### config.mk
export PLATFORM = asap7
export DESIGN_NAME = frame_scanner
export DESIGN_NICKNAME = d
export VERILOG_FILES = /design/src/rtl/frame_scanner.sv
export SDC_FILE = /design/constraint.sdc
export NUM_CORES = 1
export LEC_CHECK = 0
export BUFFER_PORTS_ARGS = -buffer_cell BUFx2_ASAP7_75t_R
export CAP_MARGIN = 20
export CORE_ASPECT_RATIO = 0.75
export CORE_MARGIN = 2
export CORE_UTILIZATION = 45
export CORNER = BC
export DETAILED_ROUTE_END_ITERATION = 10
export PLACE_DENSITY = 0.7
export SKIP_CTS_REPAIR_TIMING = 1
export SYNTH_ARGS = -nofsm -noshare
export SYNTH_HDL_FRONTEND = slang
export SYNTH_SLANG_ARGS = --single-unit
### constraint.sdc
# times in ps, capacitances in fF
create_clock -name clk_33m -period 300 [get_ports clk_33m]
set_clock_uncertainty 15 [all_clocks]
set_input_delay 30 -clock clk_33m [delete_from_list [all_inputs] [get_ports clk_33m]]
set_output_delay 30 -clock clk_33m [all_outputs]
set_load 1 [all_outputs]
### src/rtl/frame_scanner.sv
// frame_scanner: raster timing generator and read side of the 2-bit palette
// framebuffer. It issues one read per active pixel, delays the sync/de bits to
// line up with the returned palette data, maps the palette to RGB, and swaps the
// front/back buffers only at the start of vertical blank.
// Optional build macro: FRAME_SCANNER_SCALE2_EN (2x pixel doubling of the read
// coordinates; timing is unchanged).
module frame_scanner #(
  parameter int COOR_WIDTH   = 12,
  parameter int H_ACTIVE     = 800,
  parameter int H_FP         = 40,
  parameter int H_SYNC       = 48,
  parameter int H_BP         = 88,
  parameter int V_ACTIVE     = 480,
  parameter int V_FP         = 13,
  parameter int V_SYNC       = 3,
  parameter int V_BP         = 32,
  parameter int READ_LATENCY = 2
) (
  input  logic                  clk_33m,
  input  logic                  rst_n,
  output logic                  read_en,
  output logic [COOR_WIDTH-1:0] read_x,
  output logic [COOR_WIDTH-1:0] read_y,
  output logic                  read_buf,
  input  logic [1:0]            read_palette,
  input  logic                  swap_req,
  output logic                  swap_ack,
  output logic                  frame_start,
  output logic                  video_hsync,
  output logic                  video_vsync,
  output logic                  video_de,
  output logic [7:0]            video_red,
  output logic [7:0]            video_green,
  output logic [7:0]            video_blue
);

  localparam int H_TOTAL = H_ACTIVE + H_FP + H_SYNC + H_BP;
  localparam int V_TOTAL = V_ACTIVE + V_FP + V_SYNC + V_BP;

  localparam logic [COOR_WIDTH-1:0] H_LAST = COOR_WIDTH'(H_TOTAL - 1);
  localparam logic [COOR_WIDTH-1:0] V_LAST = COOR_WIDTH'(V_TOTAL - 1);
  localparam logic [COOR_WIDTH-1:0] H_ACT  = COOR_WIDTH'(H_ACTIVE);
  localparam logic [COOR_WIDTH-1:0] V_ACT  = COOR_WIDTH'(V_ACTIVE);
  localparam logic [COOR_WIDTH-1:0] HS_BEG = COOR_WIDTH'(H_ACTIVE + H_FP);
  localparam logic [COOR_WIDTH-1:0] HS_END = COOR_WIDTH'(H_ACTIVE + H_FP + H_SYNC);
  localparam logic [COOR_WIDTH-1:0] VS_BEG = COOR_WIDTH'(V_ACTIVE + V_FP);
  localparam logic [COOR_WIDTH-1:0] VS_END = COOR_WIDTH'(V_ACTIVE + V_FP + V_SYNC);

  logic [COOR_WIDTH-1:0]   h_cnt_q, h_cnt_d;
  logic [COOR_WIDTH-1:0]   v_cnt_q, v_cnt_d;
  logic                    read_buf_q, read_buf_d;
  logic                    pending_q, pending_d;
  // de doubles as the read_en tag: a pixel is read exactly when it is displayed
  logic [READ_LATENCY-1:0] de_pipe_q, de_pipe_d;
  logic [READ_LATENCY-1:0] hs_pipe_q, hs_pipe_d;
  logic [READ_LATENCY-1:0] vs_pipe_q, vs_pipe_d;
  logic                    video_hsync_q, video_hsync_d;
  logic                    video_vsync_q, video_vsync_d;
  logic                    video_de_q, video_de_d;
  logic [23:0]             video_rgb_q, video_rgb_d;

  logic active;
  logic hs_n;
  logic vs_n;
  logic swap_now;

  // Raster region decode and the vertical-blank swap decision
  always_comb begin
    active      = (h_cnt_q < H_ACT) && (v_cnt_q < V_ACT);
    hs_n        = !((h_cnt_q >= HS_BEG) && (h_cnt_q < HS_END));
    vs_n        = !((v_cnt_q >= VS_BEG) && (v_cnt_q < VS_END));
    frame_start = (h_cnt_q == '0) && (v_cnt_q == V_ACT);
    swap_now    = frame_start && (pending_q || swap_req);
    swap_ack    = swap_now;
  end

  // Read request straight from the counters; read_en is held low while in reset
  // because the counters sit at the first active pixel there
  always_comb begin
    read_en  = active && rst_n;
    read_buf = read_buf_q;
`ifdef FRAME_SCANNER_SCALE2_EN
    read_x   = active ? (h_cnt_q >> 1) : '0;
    read_y   = active ? (v_cnt_q >> 1) : '0;
`else
    read_x   = active ? h_cnt_q : '0;
    read_y   = active ? v_cnt_q : '0;
`endif
  end

  // Next-state: counters, swap bookkeeping, alignment delay line and pixel map
  always_comb begin
    h_cnt_d    = h_cnt_q + 1'b1;
    v_cnt_d    = v_cnt_q;
    read_buf_d = read_buf_q;
    pending_d  = pending_q;

    if (h_cnt_q == H_LAST) begin
      h_cnt_d = '0;
      v_cnt_d = (v_cnt_q == V_LAST) ? '0 : v_cnt_q + 1'b1;
    end

    // Honour a request in the frame_start cycle itself; repeats only re-set pending
    if (swap_now) begin
      read_buf_d = !read_buf_q;
      pending_d  = 1'b0;
    end else if (swap_req) begin
      pending_d  = 1'b1;
    end

    de_pipe_d[0] = active;
    hs_pipe_d[0] = hs_n;
    vs_pipe_d[0] = vs_n;
    for (int i = 1; i < READ_LATENCY; i++) begin
      de_pipe_d[i] = de_pipe_q[i-1];
      hs_pipe_d[i] = hs_pipe_q[i-1];
      vs_pipe_d[i] = vs_pipe_q[i-1];
    end

    video_de_d    = de_pipe_q[READ_LATENCY-1];
    video_hsync_d = hs_pipe_q[READ_LATENCY-1];
    video_vsync_d = vs_pipe_q[READ_LATENCY-1];
    video_rgb_d   = 24'h000000;
    if (de_pipe_q[READ_LATENCY-1]) begin
      case (read_palette)
        2'd0:    video_rgb_d = 24'hFFFFFF;
        2'd1:    video_rgb_d = 24'hACACAC;
        2'd2:    video_rgb_d = 24'h535353;
        default: video_rgb_d = 24'h000000;
      endcase
    end
  end

  // State registers with asynchronous clear
  always_ff @(posedge clk_33m or negedge rst_n) begin
    if (!rst_n) begin
      h_cnt_q       <= '0;
      v_cnt_q       <= '0;
      read_buf_q    <= 1'b0;
      pending_q     <= 1'b0;
      de_pipe_q     <= '0;
      hs_pipe_q     <= '1;
      vs_pipe_q     <= '1;
      video_hsync_q <= 1'b1;
      video_vsync_q <= 1'b1;
      video_de_q    <= 1'b0;
      video_rgb_q   <= 24'h000000;
    end else begin
      h_cnt_q       <= h_cnt_d;
      v_cnt_q       <= v_cnt_d;
      read_buf_q    <= read_buf_d;
      pending_q     <= pending_d;
      de_pipe_q     <= de_pipe_d;
      hs_pipe_q     <= hs_pipe_d;
      vs_pipe_q     <= vs_pipe_d;
      video_hsync_q <= video_hsync_d;
      video_vsync_q <= video_vsync_d;
      video_de_q    <= video_de_d;
      video_rgb_q   <= video_rgb_d;
    end
  end

  assign video_hsync = video_hsync_q;
  assign video_vsync = video_vsync_q;
  assign video_de    = video_de_q;
  assign video_red   = video_rgb_q[23:16];
  assign video_green = video_rgb_q[15:8];
  assign video_blue  = video_rgb_q[7:0];

endmodule

==> results of run 1 <==
kinds of logic after synthesis:
kind of cell	after synthesis
buffers and inverters	55
AO/OA/AOI/OAI	11
XOR/XNOR	15
flip-flops	37
AND/OR/NAND/NOR	85
other	2
worst register-to-register path, delay by kind of cell, from the launching register on:
| kind | cells | stage delay, ps |
|---|---|---|
| xor gates and xnor gates | 1 | 27 |
| DFF | 1 | 58 |
| and+or+nand+nor | 3 | 151 |
path summary, 6_finish.rpt:
path | from | endpoint | slack [ps] | cells after the start
max in group asynchronous | rst_n | vs_pipe_q[0] | 216 | 3
max reg2reg | h_cnt_q[2] | v_cnt_q[11] | 37 | 4
max | v_cnt_q[5] | swap_ack | 17 | 5
min in group asynchronous | rst_n | h_cnt_q[11] | 10 | 3
min | read_palette[1] | video_rgb_q[21] | 2 | 4
min reg2reg | vs_pipe_q[0] | vs_pipe_q[1] | 13 | 1
cells in the final DEF (no fill, tap or decap), types with 2 or more instances in the layout:
master	n
AND2x2	5
AND3x1	10
AND4x1	5
AND5x1	3
AOI21x1	2
BUFx2	66
BUFx3	9
DFFASRHQNx1	37
INVx1	21
NAND2x1	6
NOR2x1	22
NOR3x1	4
OAI21x1	6
OR2x2	6
OR3x1	8
OR4x1	9
OR5x1	5
TIEHIx1	37
TIELOx1	5
XNOR2x2	3
XOR2x2	12
power groups by stage:
stage	logic (mW)	clock network (mW)	registers, mW
2_1_floorplan	0.0154	0	0.129
3_3_place_gp	0.0214	0	0.129
3_5_place_dp	0.0216	0	0.129
4_1_cts	0.0216	0.109	0.125
5_1_grt	0.0254	0.115	0.125
6_report	0.0234	0.109	0.125
area by class of cell:
class	count	area share
Timing Repair Buffer	70	0.145
Multi-Input combinational cell	111	0.330
Clock buffer	6	0.0166
Clock inverter	1	0.00202
Tap cell	50	0.0404
Tie cell	42	0.0510
Sequential cell	37	0.389
Inverter	21	0.0255
registers in the layout, indices dropped and copies added (netlist names):
register     cells
de_pipe_q        2
h_cnt_q         12
hs_pipe_q        2
pending_q        1
read_buf         1
v_cnt_q         12
video_de         1
video_hsync      1
video_rgb_q      2
video_vsync      1
vs_pipe_q        2
per-layer routing:
layer	track usage	vias up
M2	0.115	1113
M4	0.0198	34
M3	0.0831	152
M5	0.0163	0
M7	0	-
M1	-	769
M6	0	0
through the flow:
| step | utilization | cell area [um2] | setup slack (ps) | hold slack, ps |
|---|---|---|---|---|
| after floorplan | - | 31.2 | 57.1 | -10.8 |
| after global placement | 0.556 | 34.9 | 47.2 | 16.1 |
| after detailed placement | 0.556 | 34.9 | 43.7 | 16.5 |
| after CTS | 0.567 | 35.5 | 16.6 | -21.3 |
| after global routing | 0.575 | 36.1 | 7.21 | 0.269 |
| final | 0.575 | 36.1 | 16.5 | 1.73 |
==> metrics.txt, run 1 <==
share of synthesized registers carrying an async set or reset 1.00; Comb power frac 0.091; max-cap viol count 0; Synth Warn # 1; Net Switching 0.0770 mW; largest family of logic cells by synthesized area simple AND/OR/NAND/NOR gates; DRC violations left 0; cells after synthesis 205; crit-path max cell delay 62 ps; top post-synthesis cells by area DFFASRHQNx1 (48%), BUFx2 (8.2%), NOR2x1 (6.5%); # clock sinks 37; global-route wire length before repair 915 um; Synth cell types 26; Clock power frac 0.423; Final Hold Vio Count 0; most used flip-flop cell after synthesis DFFASRHQNx1; gr ovfl total 0; Non-Filler Instances 338; worst slew pin tran 85.4 ps; Die Y 11.0 um; Pre-Repair DR Iteration Count 2; xor and xnor fraction of the mapped netlist area 0.0816; critical path's slowest cell DFFASRHQNx1; critical path type flop to primary output; TNS Setup 0 ps; largest area contributor in the netlist DFFASRHQNx1; final net count 293; area fraction of the dominant cell type after synthesis 0.476; most numerous cell in the Yosys netlist DFFASRHQNx1; post-route ant nets 0; Critical Path AT 238 ps; crit end category primary output; Register Area 14.0 um2; I/O pin count 60; Placeable Area 62.7 um2; cell internal pwr 0.180 mW; Worst Path Required 255 ps; FILL cells 341; Layout Area Growth over Synthesis 22.2%; n_diodes 0; critical path cell sequence OR4x1 -> NOR3x1 -> AND4x1 -> AND5x1 -> BUFx2; Row Count 25; #FFs+latches synth 37; CTS tree done; leak pwr 18.5 nW; GPL Wtd Cong 0.526; Hold Path Class input pin to flop; delay-heaviest family, CP simple AND/OR/NAND/NOR gates; complex-gate fraction of the synthesized area 0.0420; clock slew at reported path FFs 25 ps; GRT Util Overall 0.0478; Worst setup SP type flop; DIE WIDTH 13.3 um; VDD IR max 1670 uV; placed insts 324; simple logic cell fraction of the synthesized area 0.280; Switching Share 0.299; Die Area 147 um2; Slew Limit Fails 0; Slew HR 0.733; Power Dens Cells 7140 nW/um2; vias in the first global route 1,757; Root Driver BUFx2; share of cells above drive strength 1 0.368; Adder-Cell Fraction of Synth Area 0; fin crit period 283 ps; Routed M2 length 241 um; M4 Routed Length 63 um; H-Tree Depth 2; crit-path max FO 7; Mapped Avg Cell Area 0.144 um2; sequential share of power 0.486; status finished, final reports clean; DP Wirelength 462 um; routed wire length 586 um; Achievable Freq 3530 MHz; Worst Path Buf+Inv 1; Wirelength per Cell 1.73 um; vias 2,068; starting density of the core 0.470; highest metal used M5; Tcrit/Tclk final 0.945; Netlist Area Pre-Place 29.5 um2; area of the multi-input gates 11.9 um2; vias per cell 6.12; Initial DRC Count 70; pin count of the biggest net entering global routing 38; register area share after synthesis 0.476; CTS Buf Count 5; total chip power 0.257 mW; M3 wire len 255 um; clock tree buffer depth 2; # port buffers 54; Worst-Skew Late Latency 39 ps; # setup viols final 0; Post-synth top cells DFFASRHQNx1 (37), BUFx2 (33), NOR2x1 (22); RSZ-0062 raised after global routing false
Power figures use the tool's default switching activity.
==> run 2: changes to the inputs <==
- CTS_BUF_LIST: default -> BUFx8_ASAP7_75t_R
==> run 2 against run 1 <==
Against the previous run: routed wire length fell by 0.51%; hold slack gained 2.4 ps; register-to-register slack better by 5 ps.
==> metrics.txt, run 2 (synthesis results as in run 1) <==
gr ovfl total 0; n_diodes 0; crit end category primary output; design area 36.2 um2; leak pwr 18.7 nW; Worst-Skew Late Latency 36 ps; Largest regs h_cnt_q: 12 flops, v_cnt_q: 12 flops; I/O pin count 60; Power Dens Cells 8030 nW/um2; Slew HR 0.739; Die Area 147 um2; Critical Path AT 233 ps; # port buffers 54; placed inst area 34.9 um2; M4 Routed Length 64 um; vias 1,986; post-route ant nets 0; DIE WIDTH 13.3 um; WHS 4.16 ps; GRT Util Overall 0.0484; pin count of the biggest net entering global routing 38; clock tree buffer depth 2; Row Count 25; vias in the first global route 1,762; Worst Path Required 255 ps; VDD IR max 2790 uV; critical path cell sequence OR4x1 -> NOR3x1 -> AND4x1 -> AND5x1 -> BUFx2; clock slew at reported path FFs 12 ps; DP Wirelength 462 um; DRC violations left 0; max-cap viol count 0; Initial DRC Count 68; CTS tree done; critical path's slowest cell DFFASRHQNx1; M3 wire len 250 um; Pre-Repair DR Iteration Count 2; final net count 291; commonest non-fill, non-tap cell in the layout BUFx2; status finished, final reports clean; Root Driver BUFx8; Slew Limit Fails 0; RSZ-0062 raised after global routing false; TNS Setup 0 ps; total chip power 0.291 mW; Achievable Freq 3590 MHz; GPL Wtd Cong 0.526; most frequent cells in the layout BUFx2 (59), DFFASRHQNx1 (37), TIEHIx1 (37), NOR2x1 (22), INVx1 (21); Tcrit/Tclk final 0.928; vias per cell 5.91; worst slew pin tran 83.5 ps; share of cells above drive strength 1 0.364; # clock sinks 37; critical path type flop to primary output; Final Hold Vio Count 0; Layout Area Growth over Synthesis 22.9%; starting density of the core 0.470; global-route wire length before repair 917 um; fin crit period 278 ps; crit-path max FO 7; Hold Path Class input pin to flop; Die Y 11.0 um; Worst setup SP type flop; # setup viols final 0; crit-path max cell delay 58 ps; Placeable Area 62.7 um2; Wirelength per Cell 1.74 um; H-Tree Depth 2; CTS Buf Count 5; Routed M2 length 244 um; routed wire length 583 um
==> run 2: changes by cell type in the layout (fill, tap and decap cells not counted), sizes merged <==
| cell | before | now |
|---|---|---|
| BUF | 76 | 73 |
| INV | 22 | 23 |
==> run 2: per-layer routing <==
metal,global-route usage,share of wire
M2,0.116,0.42
M3,0.0835,0.43
M4,0.0222,0.11
M5,0.0155,0.039
M6,0,0
M7,0,0
==> run 2: metrics by stage <==
stage	instances	util	setup slack (ps)
final	336	0.578	21.6
after global routing	336	0.578	14.3
after CTS	331	0.572	22.1
after detailed placement	324	0.556	43.7
after global placement	324	0.556	47.2
after floorplan	245	-	57.1
==> run 2: critical path, delay by kind of cell (launching register included) <==
kind / cells / cell delay (ps)
buf+inv: 1 / 15
flops: 1 / 58
simple gates: 4 / 122
==> run 2: worst paths after layout <==
| path | startpoint | to | slack (ps) | cells after the start |
|---|---|---|---|---|
| min in group asynchronous | rst_n | pending_q | 5 | 2 |
| worst min-delay path | swap_req | pending_q | 4 | 4 |
| worst max-delay path | v_cnt_q[5] | swap_ack | 22 | 5 |
| worst min register to register | vs_pipe_q[0] | vs_pipe_q[1] | 16 | 1 |
| max in group asynchronous | rst_n | vs_pipe_q[0] | 224 | 2 |
| worst max register to register | h_cnt_q[2] | v_cnt_q[11] | 41 | 4 |
==> run 2: report_power, final <==
part	switching (mW)	leakage [nW]	internal, mW
combinational	0.0146	13.7	0.00820
sequential	0.000140	4.16	0.126
clock	0.0636	0.843	0.0782
total	0.0784	18.7	0.213
==> run 2: area by class of cell <==
| class | instances | area [um2] |
|---|---|---|
| inverter | 21 | 0.919 |
| sequential | 37 | 14.0 |
| fill | 334 | 26.4 |
| timing repair buffer | 68 | 5.09 |
| multi-input combinational | 111 | 11.9 |
| tie | 42 | 1.84 |
| clock buffer | 5 | 0.875 |
| clock inverter | 2 | 0.131 |
| tap | 50 | 1.46 |
==> run 3: changes to the inputs <==
- CORE_UTILIZATION: 45 -> 50
- PLACE_DENSITY: 0.7 -> 0.77
==> run 3 against run 2 <==
Against the previous run: final cell count decreased by 0.60%; hold slack got worse by 0.57 ps; sequential power about the same; flip-flop and latch count did not move; combinational power is essentially flat; utilization up 5.8 points; critical path depth stayed put; non-clock buffer count down 1; global-route usage rose by 0.32 points; total power up 7.0%; via count grew 1.2%.
==> metrics.txt, run 3 (synthesis results as in run 1) <==
status finished, final reports clean; I/O pin count 60; Pre-Repair DR Iteration Count 2; Wirelength per Cell 1.72 um; Worst Path Required 255 ps; M3 wire len 256 um; Switching Share 0.267; Placeable Area 57.0 um2; DP Wirelength 468 um; RSZ-0062 raised after global routing false; area of the multi-input gates 11.9 um2; M4 Routed Length 61 um; Die Area 137 um2; CTS Buf Count 5; r2r setup slk 48 ps; Worst Reg-to-Reg Cells 5; Initial DRC Count 88; DIE WIDTH 12.9 um; total chip power 0.311 mW; cell internal pwr 0.228 mW; delay-heaviest family, CP simple AND/OR/NAND/NOR gates; GPL Wtd Cong 0.542; Clock power frac 0.521; gr ovfl total 0; R2R Path End v_cnt_q[3]; FILL cells 307; Final Hold Vio Count 0; vias 2,009; sequential share of power 0.405; DRC violations left 0; most frequent cells in the layout BUFx2 (59), DFFASRHQNx1 (37), TIEHIx1 (37), NOR2x1 (22), INVx1 (21); Largest regs h_cnt_q: 12 flops, v_cnt_q: 12 flops; critical path's slowest cell DFFASRHQNx1; GR peak layer M2; Tcrit/Tclk final 0.924; GRT M4 Usage 0.0231; clock slew at reported path FFs 12 ps; critical path type flop to primary output; crit end category primary output; pin count of the biggest net entering global routing 38; Register Area 14.0 um2; Power Dens Cells 8580 nW/um2; Slew HR 0.744; n_diodes 0; Slew Limit Fails 0; starting density of the core 0.517; Root Driver BUFx8; routed wire length 575 um; TNS Setup 0 ps; # port buffers 54; Hold Path Class input pin to async pin; vias in the first global route 1,812; post-route ant nets 0; Routed M2 length 224 um; H-Tree Depth 2; worst slew pin tran 81.9 ps; Layout Area Growth over Synthesis 23.1%; crit-path max FO 7; M2 GRT Util 0.116; Row Count 24; share of cells above drive strength 1 0.364; final net count 290; # clock sinks 37; Worst setup SP type flop; critical path cell sequence OR4x1 -> NOR3x1 -> AND4x1 -> AND5x1 -> BUFx2; Die Y 10.7 um; # setup viols final 0; leak pwr 18.8 nW; Worst Path Buf+Inv 1; clock tree buffer depth 2; vias per cell 6.01; M3 global-route usage 0.0944; commonest non-fill, non-tap cell in the layout BUFx2; max-cap viol count 0; Critical Path AT 232 ps; Comb power frac 0.073; fin crit period 277 ps; GRT Util Overall 0.0516; Achievable Freq 3610 MHz; Reg2Reg Launch Point h_cnt_q[3]; global-route wire length before repair 917 um; Net Switching 0.0830 mW; CTS tree done; Worst-Skew Late Latency 36 ps; VDD IR max 2680 uV; crit-path max cell delay 58 ps
## run 3: metal layers
| metal | part of all wire | up-vias |
|---|---|---|
| M1 | - | 764 |
| M5 | 0.057 | 0 |
| M6 | 0 | 0 |
| M7 | 0 | - |
| M3 | 0.45 | 140 |
| M4 | 0.11 | 37 |
| M2 | 0.39 | 1068 |
## run 3: worst max path at each step
stage	start	to	slack, ps	depth (start not counted)
after floorplan	h_cnt_q[0]	v_cnt_q[6]	57	5
after global placement	h_cnt_q[3]	v_cnt_q[3]	54	5
after detailed placement	h_cnt_q[2]	v_cnt_q[3]	52	5
after CTS	v_cnt_q[5]	swap_ack	23	5
after global routing	v_cnt_q[5]	swap_ack	17	5
final	v_cnt_q[5]	swap_ack	23	5
## run 3: cell type report
cell class,count,area share
Clock buffer,6,0.0289
Multi-Input combinational cell,111,0.328
Sequential cell,37,0.386
Timing Repair Buffer,67,0.138
Tie cell,42,0.0506
Tap cell,48,0.0386
Clock inverter,2,0.00442
Inverter,21,0.0253
## run 3: metrics by stage
step	hold WS [ps]	util	instance area, um2	setup WS [ps]	cells
2_1_floorplan	-10.8	-	31.2	57.1	245
3_3_place_gp	16.0	0.609	34.7	54.1	321
3_5_place_dp	16.6	0.609	34.7	51.7	321
4_1_cts	-15.9	0.630	35.9	23.3	329
5_1_grt	5.63	0.637	36.3	17.1	334
6_report	3.59	0.637	36.3	22.7	334
## run 3: worst register-to-register path: stages, from the launching register on
cell,delay (ps)
DFFASRHQNx1,55
OR4x2,46
OR5x1,42
BUFx3,26
OR4x1,31
XOR2x2,25
## run 3: power groups by stage
stage	sequential, mW	clock (mW)	combinational (mW)
6_report	0.126	0.162	0.0228
5_1_grt	0.126	0.169	0.0248
4_1_cts	0.126	0.164	0.0216
3_5_place_dp	0.129	0	0.0216
3_3_place_gp	0.129	0	0.0213
2_1_floorplan	0.129	0	0.0154
